### config.mk
export PLATFORM = ihp-sg13g2
export DESIGN_NAME = pea_result_drain
export DESIGN_NICKNAME = d
export VERILOG_FILES = /design/src/rtl/pea_result_drain.sv
export SDC_FILE = /design/constraint.sdc
export NUM_CORES = 1
export LEC_CHECK = 0
export ABC_AREA = 0
export BUFFER_PORTS_ARGS = -buffer_cell sg13g2_buf_4
export CAP_MARGIN = 20
export CORE_MARGIN = 20
export CORE_UTILIZATION = 55
export CTS_BUF_LIST = sg13g2_buf_4
export DETAILED_ROUTE_END_ITERATION = 12
export GPL_TIMING_DRIVEN = 0
export HOLD_SLACK_MARGIN = 0.08
export PLACE_DENSITY = 0.87
export RECOVER_POWER = 50
export SLEW_MARGIN = 20
export SYNTH_ARGS = -nofsm -noshare
export SYNTH_HDL_FRONTEND = slang
export SYNTH_SLANG_ARGS = --single-unit
### constraint.sdc
create_clock -name clk -period 5.1 [get_ports clk]
set_clock_uncertainty 0.05 [all_clocks]
set_input_delay 1.275 -clock clk [delete_from_list [all_inputs] [get_ports clk]]
set_output_delay 1.275 -clock clk [all_outputs]
set_load 0.02 [all_outputs]
### src/rtl/pea_result_drain.sv
// pea_result_drain
//   Downstream drain for the PEA result/status output FIFOs. Each frame pops
//   one result/status pair and sends it on a 16-bit valid/ready stream. The
//   first word of a frame is a header that carries an 8-bit sequence number.
//   The block also counts delivered frames. It raises a sticky flag when the
//   two FIFO populations disagree.
//
//   Frame layout:
//     default build : HDR {seq, status[7:0]}, RHI result[31:16], RLO result[15:0]
//     PEA_DRAIN_FULL_STATUS_EN defined : adds SHI status[31:16] and SLO status[15:0].
//     out_last then moves from RLO to SLO.
//
// Ports:
//   clk, rst            rising-edge clock, asynchronous active-high reset
//   enable              drain permission, looked at only while idle
//   result_pop/status_pop  FIFO populations
//   result_data/status_data FIFO read data (valid the cycle after rd_en)
//   rd_en_result/rd_en_status  one-cycle pop strobes, always paired
//   out_data/out_valid/out_ready/out_last  host stream
//   frame_count         frames fully delivered (wraps)
//   busy                high whenever a frame is in flight
//   err_mismatch        sticky result/status population mismatch
module pea_result_drain #(
  parameter int WIDTH     = 32,
  parameter int OUT_WIDTH = 16,
  parameter int POP_WIDTH = 5
) (
  input  logic                 clk,
  input  logic                 rst,
  input  logic                 enable,
  input  logic [POP_WIDTH-1:0] result_pop,
  input  logic [POP_WIDTH-1:0] status_pop,
  input  logic [WIDTH-1:0]     result_data,
  input  logic [WIDTH-1:0]     status_data,
  output logic                 rd_en_result,
  output logic                 rd_en_status,
  output logic [OUT_WIDTH-1:0] out_data,
  output logic                 out_valid,
  input  logic                 out_ready,
  output logic                 out_last,
  output logic [15:0]          frame_count,
  output logic                 busy,
  output logic                 err_mismatch
);

  typedef enum logic [2:0] {
    S_IDLE, S_POP, S_CAPTURE, S_HDR, S_RHI, S_RLO, S_SHI, S_SLO
  } state_t;

  state_t      r_state;
  state_t      w_next;
  logic        r_rd_en;
  logic [31:0] r_res;
  logic [7:0]  r_seq;
  logic [15:0] r_frames;
  logic        r_err;
  logic        w_fire;
  logic        w_last;

`ifdef PEA_DRAIN_FULL_STATUS_EN
  logic [31:0] r_sts;
`else
  // Only the low status byte travels in the short frame.
  logic [7:0]  r_sts;
  logic        w_unused_status;
  assign w_unused_status = ^status_data[WIDTH-1:8];
`endif

  // State register plus the datapath registers that follow it.
  always_ff @(posedge clk or posedge rst) begin
    if (rst) begin
      r_state  <= S_IDLE;
      r_rd_en  <= 1'b0;
      r_res    <= '0;
      r_sts    <= '0;
      r_seq    <= '0;
      r_frames <= '0;
      r_err    <= 1'b0;
    end else begin
      r_state <= w_next;
      // Registered strobe, high for exactly the POP cycle.
      r_rd_en <= (w_next == S_POP);
      if (r_state == S_CAPTURE) begin
        r_res <= result_data[31:0];
`ifdef PEA_DRAIN_FULL_STATUS_EN
        r_sts <= status_data[31:0];
`else
        r_sts <= status_data[7:0];
`endif
      end
      if (w_fire && w_last) begin
        r_frames <= r_frames + 16'd1;
        r_seq    <= r_seq + 8'd1;
      end
      if (r_state == S_IDLE && result_pop != status_pop)
        r_err <= 1'b1;
    end
  end

  // Next-state logic.
  always_comb begin
    w_next = r_state;
    case (r_state)
      S_IDLE:    if (enable && result_pop != '0 && status_pop != '0) w_next = S_POP;
      S_POP:     w_next = S_CAPTURE;
      S_CAPTURE: w_next = S_HDR;
      S_HDR:     if (out_ready) w_next = S_RHI;
      S_RHI:     if (out_ready) w_next = S_RLO;
`ifdef PEA_DRAIN_FULL_STATUS_EN
      S_RLO:     if (out_ready) w_next = S_SHI;
      S_SHI:     if (out_ready) w_next = S_SLO;
      S_SLO:     if (out_ready) w_next = S_IDLE;
`else
      S_RLO:     if (out_ready) w_next = S_IDLE;
`endif
      default:   w_next = S_IDLE;
    endcase
  end

  // Output decode; words come straight from the state and latched pair,
  // so they hold steady under backpressure.
  always_comb begin
    out_valid = 1'b0;
    w_last    = 1'b0;
    out_data  = '0;
    case (r_state)
      S_HDR: begin out_valid = 1'b1; out_data = {r_seq, r_sts[7:0]}; end
      S_RHI: begin out_valid = 1'b1; out_data = r_res[31:16]; end
`ifdef PEA_DRAIN_FULL_STATUS_EN
      S_RLO: begin out_valid = 1'b1; out_data = r_res[15:0]; end
      S_SHI: begin out_valid = 1'b1; out_data = r_sts[31:16]; end
      S_SLO: begin out_valid = 1'b1; out_data = r_sts[15:0]; w_last = 1'b1; end
`else
      S_RLO: begin out_valid = 1'b1; out_data = r_res[15:0]; w_last = 1'b1; end
`endif
      default: ;
    endcase
  end

  assign w_fire       = out_valid && out_ready;
  assign out_last     = w_last;
  assign rd_en_result = r_rd_en;
  assign rd_en_status = r_rd_en;
  assign frame_count  = r_frames;
  assign busy         = (r_state != S_IDLE);
  assign err_mismatch = r_err;

endmodule

## Yosys cells after proc, flatten, opt, wreduce, memory -nomap -nowiden

Index checks and enable logic that the tools add are counted.

| word-level totals | value |
|---|---|
| register bits after elaboration | 69 |

| operators by class | value |
|---|---|
| add/subtract/negate cells | 2 |
| equal/unequal tests | 7 |
| muxes and demuxes | 8 |
| reductions and logical operators | 10 |

Operator list:

| kind | number |
|---|---|
| case mux 16 bit (3 select lines) | 1 |
| case mux 3 bit (6 select lines) | 1 |
| adder 16 x 1 -> 16 bit (second input constant) | 1 |
| 2-to-1 mux 3 bit | 4 |
| nonzero test 5 bit | 2 |
| adder 8 x 1 -> 8 bit (second input constant) | 1 |
| equality test 3 x 1 -> 1 bit (second input constant) | 2 |
| equality test 3 x 2 -> 1 bit (second input constant) | 2 |
| equality test 3 bit (second input constant) | 2 |
| logical AND 1 bit | 5 |
| inequality test 5 bit | 1 |
| zero test 3 bit | 1 |
| nonzero test 3 bit | 1 |
| OR reduction 3 bit | 1 |
| 2-to-1 mux 1 bit | 2 |

## Depth between registers and ports, before layout

Gate-level depths: netlist (run 1).

| depth | value |
|---|---|
| word-level depth | 6 |
| depth in mapped cells | 6 |

## Worst setup path before layout (run 1)

Ideal clock, no wire load.

| timing | value |
|---|---|
| path type | flip-flop to output port |
| start point | reg r_state[0] |
| end point | out out_data[7] |
| arrival time | 0.924 ns |
| slack | 2.851 ns |
| stages on the path, launching flop included | 6 |
| buffers on the path | 2 |
| cells stage by stage | dfrbpq_1 > buf_1 > buf_2 > mux2_1 > a22oi_1 > inv_1 |

| on the way | value |
|---|---|
| cells in the longest elaborated chain, start to end | 2 |

RTL lines:

| item | RTL line | source |
|---|---|---|
| start: declaration | 50 | `state_t r_state;` |
| start signal: assignment | 80 | `r_state <= w_next;` |
| equality test 3 bit / equality test 3 x 2 -> 1 bit (equally long branches) | 126 | `case (r_state)` |
| case mux 16 bit (3 select lines) * | 126 |  |
| end: declaration | 37 | `output logic [OUT_WIDTH-1:0] out_data,` |

Mark *: on every way between the ends. The rest lies on a longest branch, timed or not.

## Worst setup path in the final report (run 1)

| timing | value |
|---|---|
| start point | reg r_state[0] |
| end point | out out_data[8] |

The elaborated chain is that of the path after synthesis.

==> results.ini, run 1 <==
[drt]
wl_per_cell_um=28.20
vias_per_cell=5.593
first_pass_iters=4
dr_wl_metal3_um=4993
postRouteWirelength_um=11280
drt-metal2-wl_um=6192
wl_metal4_um=92
highest_layer=Metal4
post-route-drc-count=0
drt_iter0_markers=108
ant_nets=0
vias=2237

[synthesis]
yosys.area.top_type=dfrbpq_1
synth.area.mux_share_pct=17.89
synth-seq-area-share_pct=58.48
syn_avg_cell_area_um2=22.15
syn_nets=339
synth_top_cell_area_share_pct=58.48
synth_xor_area_share_pct=7.283
synth_cell_type_count=26
synth_comb_area_leader=multiplexers
synth_compound_area_share_pct=3.945
synth_cells=261
yosys-top-cells-area=dfrbpq_1 58%, mux2_1 18%, xnor2_1 5.3%
yosys_warnings=1
syn-cell-area_mm2=0.005781
yosys.area_share.simple_pct=8.036
ys_ff_latch=69

[setup_path]
cp_data_arrival_time_ns=1.79
worst_setup_path_start_kind=register
worstPathMaxFanout=8
r2r_cells=6
startpoint=r_state[0]
rr_endpoint=r_res[15]
path_class=reg -> out
reg2reg_slack_ns=3.65
rr_startpoint=r_state[1]
required_ns=3.77
setup.worst_path.end=out_data[8]
worstSetupEndpointType=primary output

[global_routing]
grt_pass1_vias=2401
grt_antenna_before_repair=0
track_usage_pct=7.955
grt_pass1_wl_um=16960
grt_overflow=0
grt_max_degree=17

[outcome]
outcome=complete, but fails checks
violations=max-fanout violations

[place]
dp_hpwl_um=9075
dpl_worst_slack_ns=2.316
io_buffers=91
gp_congestion=0.5339

[clock_tree]
root_buffer=buf_4
cts_buffers=17
cts_tree=done
htree_levels=4
clkSinkCount=69
cts_resized=0
post-cts-setup-buffers=0
cts.clk_slew.worst_paths_ns=0.04
clkLatencyLatePin_ns=0.29
clk_path_buf_depth=2
holdBufCountCts=0

[floorplanning]
dieWidth_um=142.5
ios=116
dieArea_mm2=0.02031
start_util_pct=57.53
well_tap_count=0
die_y_um=142.5
core_area_mm2=0.01005
rows=26

[finish]
area.growth.synth_to_final_pct=30.26
nNetsFinal=469
layout_common_cells=96 x buf_4, 69 x dfrbpq_1, 57 x mux2_1
antennaDiodeCount=0
utilization_pct=74.94
layout-drive-gt1-share_pct=24.75
mostFrequentLayoutCell=buf_4

[timing]
post-route-period-util_pct=61.01
final.setup.worst_slack_ns=1.988
max_freq_mhz=321.4
relSlewSlack_pct=86.53
worst_slew_pin_slew_ns=0.3378
rsz0062_at_grt=false
hold_viol_final=0
slew_viol_final=0
drv_fanout=1
finalSetupTns_ns=0
setup_violations=0
fin_crit_ns=3.112

[pwr]
p_per_area_mw_per_mm2=257.9
p_leak_nw=217.0
vdd_ir_drop_max_v=0.001341

[worst_hold_path]
hold_class=reg -> reg
hold_start=frame_count[15]

[run]
max_cap_viol_count=0

[critical path, stage by stage (launching register included)]
cell and delay (ns):
dfrbpq_1 0.23, buf_1 0.15, buf_1 0.25, buf_1 0.17
buf_1 0.24, mux2_1 0.23, a22oi_1 0.08, inv_1 0.05
buf_4 0.09
[per-layer routing]
metal | global-route usage, % | vias up
Metal1 | - | 1225
Metal2 | 20.50 | 991
Metal3 | 12.28 | 21
Metal4 | 0.04664 | 0
Metal5 | 0 | -
[synth_stat cells]
| cell | n |
|---|---|
| nor4_2 | 1 |
| xor2_1 | 8 |
| a21o_1 | 1 |
| nor2b_1 | 2 |
| a21oi_1 | 2 |
| nand3_1 | 5 |
| and2_1 | 6 |
| inv_1 | 23 |
| or2_1 | 3 |
| dfrbpq_1 | 69 |
| and3_1 | 1 |
| nand4_1 | 7 |
| mux2_1 | 57 |
| nor4_1 | 2 |
| nor2b_2 | 1 |
| a22oi_1 | 16 |
| buf_4 | 1 |
| and4_1 | 4 |
| nand2_1 | 9 |
| nor3_1 | 4 |
| xnor2_1 | 21 |
| buf_2 | 6 |
| nor2_1 | 2 |
| buf_1 | 8 |
| a221oi_1 | 1 |
| o21ai_1 | 1 |
[power breakdown]
part,switching (mW),internal [mW]
combinational,0.257,0.364
clock,0.126,0.128
sequential,0.0745,0.993
total,0.458,1.48
[kinds of logic after synthesis]
family	after synthesis
buffers and inverters	38
AOI/OAI and AO/OA	21
DFF	69
muxes	57
xor gates and xnor gates	29
and+or+nand+nor	47
[registers in the layout, indices dropped and copies added (netlist names)]
signal / count
err_mismatch: 1
frame_count: 16
r_res: 32
r_seq: 8
r_state: 3
r_sts: 8
rd_en_result: 1
[how the worst min path moves through the flow]
| stage | endpoint | slack, ns | cells after the start |
|---|---|---|---|
| finish | frame_count[15] | 0.23 | 1 |
| global route | frame_count[15] | 0.25 | 1 |
| CTS | frame_count[15] | 0.24 | 1 |
| detailed placement | frame_count[15] | 0.23 | 1 |
| global placement | frame_count[15] | 0.22 | 1 |
| floorplan | r_seq[7] | 0.21 | 1 |
[cell type report]
type / count / area [um^2]
clock buffer: 17 / 246.8
timing repair buffer: 111 / 1459
sequential: 69 / 3380
fill: 415 / 2518
clock inverter: 11 / 59.88
buffer: 15 / 110.7
multi-input combinational: 154 / 2148
inverter: 23 / 125.2
[metrics by stage]
| step | instance area, um^2 | hold slack (ns) | power [mW] | cells |
|---|---|---|---|---|
| 2_1_floorplan | 5781 | 0.2114 | 1.485 | 261 |
| 3_3_place_gp | 7102 | 0.2198 | 1.668 | 352 |
| 4_1_cts | 7553 | 0.2354 | 1.961 | 400 |
| 5_1_grt | 7530 | 0.2529 | 2.035 | 400 |
| 6_report | 7530 | 0.2329 | 1.942 | 400 |
| 3_5_place_dp | 7247 | 0.2253 | 1.711 | 372 |
Power figures use the tool's default switching activity.
==> run 2: changes to the inputs <==
CORE_UTILIZATION = 52   (was 55)
PLACE_DENSITY = 0.83   (was 0.87)
clock period = 3.04 ns   (was 5.1 ns; I/O delays follow)
==> results.ini, run 2 (synthesized netlist as in run 1, its figures left out) <==
[drt]
highest_layer=Metal4
post-route-drc-count=0  ; unchanged
drt-metal2-wl_um=6144  ; -0.78%
dr_wl_metal3_um=4952  ; -0.82%
drt_iter0_markers=96  ; -11%
wl_per_cell_um=28.21  ; about the same
first_pass_iters=4  ; unchanged
postRouteWirelength_um=11280  ; about the same
ant_nets=0  ; unchanged
vias_per_cell=5.745  ; +2.7%
vias=2298  ; +2.7%
wl_metal4_um=186  ; +100%

[timing]
post-route-period-util_pct=84.61
hold_viol_final=0  ; unchanged
setup_violations=0  ; unchanged
max_freq_mhz=388.8
worst_slew_pin_slew_ns=0.3976  ; +0.05983 ns
drv_fanout=1  ; unchanged
relSlewSlack_pct=84.14  ; -2.4 points
fin_crit_ns=2.572
finalSetupTns_ns=0  ; unchanged
rsz0062_at_grt=false
slew_viol_final=0  ; unchanged

[floorplanning]
die_y_um=145.4  ; +2.0%
start_util_pct=53.88  ; -3.6 points
rows=27  ; +3.8%
core_area_mm2=0.01073  ; +6.8%
ios=116  ; unchanged
well_tap_count=0  ; unchanged
dieWidth_um=145.4  ; +2.0%
dieArea_mm2=0.02115  ; +4.1%

[global_routing]
grt_overflow=0  ; unchanged
grt_max_degree=17  ; unchanged
grt_pass1_wl_um=17190  ; +1.4%
grt_pass1_vias=2474  ; +3.0%
grt_antenna_before_repair=0  ; unchanged
track_usage_pct=7.441  ; -0.51 points

[pwr]
p_per_area_mw_per_mm2=434.7  ; +69%
p_leak_nw=257.9  ; +19%
vdd_ir_drop_max_v=0.004468  ; +230%

[setup_path]
worstPathMaxFanout=8  ; unchanged
cp_data_arrival_time_ns=1.76  ; -0.03 ns
cpPeakStageDelay_ns=0.25  ; about the same
worst_setup_path_start_kind=register
path_cells=buf_1, buf_1, buf_2, buf_1, mux2_1, a22oi_1, inv_1, buf_4
required_ns=2.23  ; -1.54 ns
worstSetupEndpointType=primary output
slowest_stage=buf_1
crit_top_cell=buf_1
path_class=reg -> out

[outcome]
outcome=complete, but fails checks
violations=max-fanout violations

[finish]
largest_register=r_res
layout_common_cells=101 x buf_4, 69 x dfrbpq_1, 57 x mux2_1
antennaDiodeCount=0  ; unchanged
fillers=491  ; +18%
utilization_pct=69.96  ; -5.0 points
largest_register_ffs=32  ; unchanged
nNetsFinal=469  ; unchanged
mostFrequentLayoutCell=buf_4
layout-drive-gt1-share_pct=26.00  ; +1.3 points
area.growth.synth_to_final_pct=29.85

[clock_tree]
root_buffer=buf_4
clkLatencyLatePin_ns=0.28  ; about the same
clk_path_buf_depth=2  ; unchanged
cts_resized=0  ; unchanged
holdBufCountCts=0  ; unchanged
cts_tree=done
htree_levels=4  ; unchanged
clkSinkCount=69  ; unchanged
cts_buffers=17  ; unchanged
post-cts-setup-buffers=0  ; unchanged
cts.clk_slew.worst_paths_ns=0.04  ; about the same

[place]
io_buffers=91  ; unchanged
dp_hpwl_um=8894  ; -2.0%
gp_congestion=0.5373  ; +0.64%

[worst_hold_path]
hold_class=reg -> reg

[run]
max_cap_viol_count=0  ; unchanged

run 2: cell count changes in the layout (fill, tap and decap cells not counted):
cell / delta
dlygate4sd2_1: -8
buf_2: +1
nor2b_2: -1
nor2b_1: +1
buf_4: +5
buf_1: +2
run 2: worst max-delay path, delay by kind of cell (launching register included):
kind	cells	cell delay (ns)
AOI/OAI and AO/OA	1	0.09
DFF	1	0.24
buffers and inverters	6	0.93
muxes	1	0.22
run 2: final timing paths:
check	cells after the start	slack [ns]	end	start
setup / recovery	8	0.47	out_data[13]	r_state[0]
hold / removal	1	0.23	frame_count[15]	frame_count[15]
setup reg to reg	6	1.57	r_res[6]	r_state[1]
hold reg to reg	1	0.23	frame_count[15]	frame_count[15]
max in group asynchronous	5	1.45	frame_count[11]	rst
min in group asynchronous	4	1.07	r_seq[6]	rst
run 2: per-stage QoR:
stage | instances | instance area (um^2) | setup WS [ns] | hold WS, ns | power [mW]
6_report | 400 | 7506 | 0.4678 | 0.2304 | 3.263
5_1_grt | 400 | 7506 | 0.3446 | 0.2424 | 3.409
4_1_cts | 400 | 7553 | 0.4633 | 0.2344 | 3.294
3_5_place_dp | 372 | 7247 | 0.7880 | 0.2210 | 2.868
3_3_place_gp | 352 | 7102 | 0.3909 | 0.2181 | 2.801
2_1_floorplan | 261 | 5781 | 0.8178 | 0.2114 | 2.491
run 2: report_power, final:
part / internal, mW / total [mW] / switching [mW]
clock network: 0.214 / 0.422 / 0.207
logic: 0.610 / 1.05 / 0.437
registers: 1.67 / 1.79 / 0.129
run 2: area by class of cell:
class | instances | area, um^2 | share of cell area (%)
Multi-Input combinational cell | 154 | 2145 | 28.57
Inverter | 23 | 125.2 | 1.668
Timing Repair Buffer | 111 | 1437 | 19.14
Clock inverter | 11 | 59.88 | 0.7977
Sequential cell | 69 | 3380 | 45.03
Clock buffer | 17 | 246.8 | 3.287
Buffer | 15 | 112.5 | 1.499
run 2: per-layer routing:
layer | vias to the layer above | GRT usage, %
Metal5 | - | 0
Metal2 | 1036 | 19.47
Metal1 | 1232 | -
Metal4 | 0 | 0
Metal3 | 30 | 11.31
==> run 3: changes to the inputs <==
ABC_AREA = 1   (was 0)
CORE_UTILIZATION = 47   (was 52)
PLACE_DENSITY = 0.79   (was 0.83)
clock period = 2.35 ns   (was 3.04 ns; I/O delays follow)
==> results.ini, run 3 <==
[global_routing]
grt_overflow=0  ; unchanged
grt_max_degree=17  ; unchanged
grt_antenna_before_repair=0  ; unchanged
grt_pass1_wl_um=17600  ; +2.4%
grt_pass1_vias=2537  ; +2.5%
track_usage_pct=7.314  ; -0.13 points

[timing]
setup_violations=0  ; unchanged
post-route-period-util_pct=90.18
drv_fanout=1  ; unchanged
rsz0062_at_grt=false
hold_viol_final=0  ; unchanged
worst_slew_pin_slew_ns=0.2867  ; -0.1109 ns
fin_crit_ns=2.119
relSlewSlack_pct=88.56  ; +4.4 points
max_freq_mhz=471.9
hold_ws_ns=0.2369  ; +0.006579 ns
slew_viol_final=0  ; unchanged

[clock_tree]
cts_tree=done
post-cts-setup-buffers=0  ; unchanged
holdBufCountCts=0  ; unchanged
clkSinkCount=69  ; unchanged
cts.clk_slew.worst_paths_ns=0.04  ; about the same
clk_path_buf_depth=2  ; unchanged
cts_buffers=17  ; unchanged
cts_resized=0  ; unchanged
clkLatencyLatePin_ns=0.28  ; about the same
root_buffer=buf_4
htree_levels=4  ; unchanged

[synthesis]
syn-cell-area_mm2=0.005741  ; -0.69%
synth_cells=289  ; +11%
synth_top_cell_area_share_pct=58.88  ; +0.40 points
synthFlopType=dfrbpq_1
synth_most_common_cell=nand2_1
yosys-top-cells-area=dfrbpq_1 59%, mux2_1 13%, nand2_1 8.8%
synth-seq-area-share_pct=58.88  ; +0.40 points
syn_nets=367  ; +8.3%
ys_ff_latch=69  ; unchanged
synth_common_cells=70 x nand2_1, 69 x dfrbpq_1, 40 x mux2_1
yosys.area.top_type=dfrbpq_1
syn_avg_cell_area_um2=19.86  ; -10%
yosys_warnings=1  ; unchanged
synth_cell_type_count=28  ; +7.7%

[setup_path]
critPathBufInv=4  ; -2
cpPeakStageDelay_ns=0.25  ; about the same
worst_setup_path_start_kind=register
path_cells=inv_1, nor2_2, buf_1, buf_1, nand2_1, nand3_1, buf_4
worstSetupEndpointType=primary output
cp_top_family=buffers and inverters
required_ns=1.71  ; -0.52 ns
slowest_stage=dfrbpq_1
cp_data_arrival_time_ns=1.48  ; -0.28 ns
worstPathMaxFanout=8  ; unchanged
reg2reg_slack_ns=0.49  ; -1.08 ns
path_class=reg -> out
crit_top_cell=buf_1

[drt]
post-route-drc-count=0  ; unchanged
vias_per_cell=5.549  ; -3.4%
wl_per_cell_um=27.46  ; -2.6%
postRouteWirelength_um=11750  ; +4.2%
ant_nets=0  ; unchanged
first_pass_iters=4  ; unchanged
vias=2375  ; +3.4%
drt_iter0_markers=170  ; +77%

[finish]
largest_register=r_res
utilization_pct=64.49  ; -5.5 points
largest_register_ffs=32  ; unchanged
area.growth.synth_to_final_pct=30.69
layout-drive-gt1-share_pct=25.93  ; -0.065 points
final_cells=428  ; +7.0%
nNetsFinal=497  ; +6.0%
antennaDiodeCount=0  ; unchanged
fin_area_mm2=0.007503  ; about the same
mostFrequentLayoutCell=buf_4
layout_common_cells=105 x buf_4, 70 x nand2_1, 69 x dfrbpq_1

[run]
max_cap_viol_count=0  ; unchanged

[place]
dp_hpwl_um=9597  ; +7.9%
gp_congestion=0.5390  ; +0.32%
io_buffers=91  ; unchanged
dpl.cell_count=400  ; +7.5%
place_area_mm2=0.007207  ; -0.55%

[pwr]
vdd_ir_drop_max_v=0.004681  ; +4.8%
p_int_mw=3.104  ; +25%
clockPowerShare_pct=13.7  ; +0.8 points
p_comb_share_pct=28.6  ; -3.5 points
p_total_mw=4.075  ; +25%
seq_power_share_pct=57.7  ; +2.7 points
switchingPower_uw=970.7  ; +25%
p_per_area_mw_per_mm2=543.2  ; +25%
switching_share_pct=23.82  ; +0.11 points
p_leak_nw=314.0  ; +22%

[floorplanning]
dieArea_mm2=0.02266  ; +7.1%
rows=28  ; +3.7%
dieWidth_um=150.5  ; +3.5%
ios=116  ; unchanged
die_y_um=150.5  ; +3.5%
start_util_pct=49.34  ; -4.5 points
core_area_mm2=0.01163  ; +8.4%
well_tap_count=0  ; unchanged

[worst_hold_path]
hold_class=reg -> reg

[outcome]
violations=max-fanout violations
outcome=complete, but fails checks

==> run 3: cell families (layout without fill, tap and decap cells) <==
group / after synthesis / count (layout) / synth area share [%]
compound gates: 5 / 5 / 0.8843
buf+inv: 21 / 160 / 2.592
xor+xnor: 26 / 26 / 6.574
mux: 40 / 40 / 12.64
simple gates: 128 / 128 / 18.43
flops: 69 / 69 / 58.88
==> run 3: cell type report <==
class	count	area, um^2
Multi-Input combinational cell	199	2208
Timing Repair Buffer	111	1466
Sequential cell	69	3380
Buffer	9	74.39
Clock buffer	17	246.8
Inverter	12	67.13
Clock inverter	11	59.88
Fill cell	572	4131
==> run 3: layer usage <==
layer	GRT usage, %	up-vias	wire length (um)
Metal1	-	1288	-
Metal2	18.61	1053	6409
Metal3	11.46	34	5242
Metal4	0.02070	0	101
Metal5	0	-	0
==> run 3: worst register-to-register path, stage delays in order (launching register included) <==
cell and delay [ns]:
dfrbpq_1 0.25, nand2_1 0.11, nor2_1 0.09, dlygate4sd3_1 0.42, buf_1 0.19, nand3_1 0.23, nor3_2 0.16, nand4_1 0.13
nand2_1 0.06, nand2_1 0.05
==> run 3: worst paths after layout <==
kind / endpoint / startpoint / cells past startpoint
max: out_data[14] / r_state[0] / 7
min in group asynchronous: r_res[27] / rst / 3
max in group asynchronous: r_res[19] / rst / 4
min: r_seq[7] / r_seq[7] / 1
max reg2reg: frame_count[15] / r_state[0] / 9
min reg2reg: r_seq[7] / r_seq[7] / 1
==> run 3: per-stage QoR <==
| stage | setup TNS [ns] | setup slack [ns] |
|---|---|---|
| final | 0 | 0.2307 |
| after CTS | 0 | 0.06614 |
| after detailed placement | 0 | 0.3716 |
| after global routing | 0 | 0.04034 |
| after global placement | -8.076 | -0.1303 |
| after floorplan | 0 | 0.3003 |
==> run 3: power by group through the flow <==
stage	combinational [mW]	clock, mW	sequential (mW)
floorplan	0.738	0	2.33
global placement	1.11	0	2.36
global route	1.27	0.613	2.38
finish	1.17	0.560	2.35
CTS	1.18	0.571	2.35
detailed placement	1.18	0	2.37
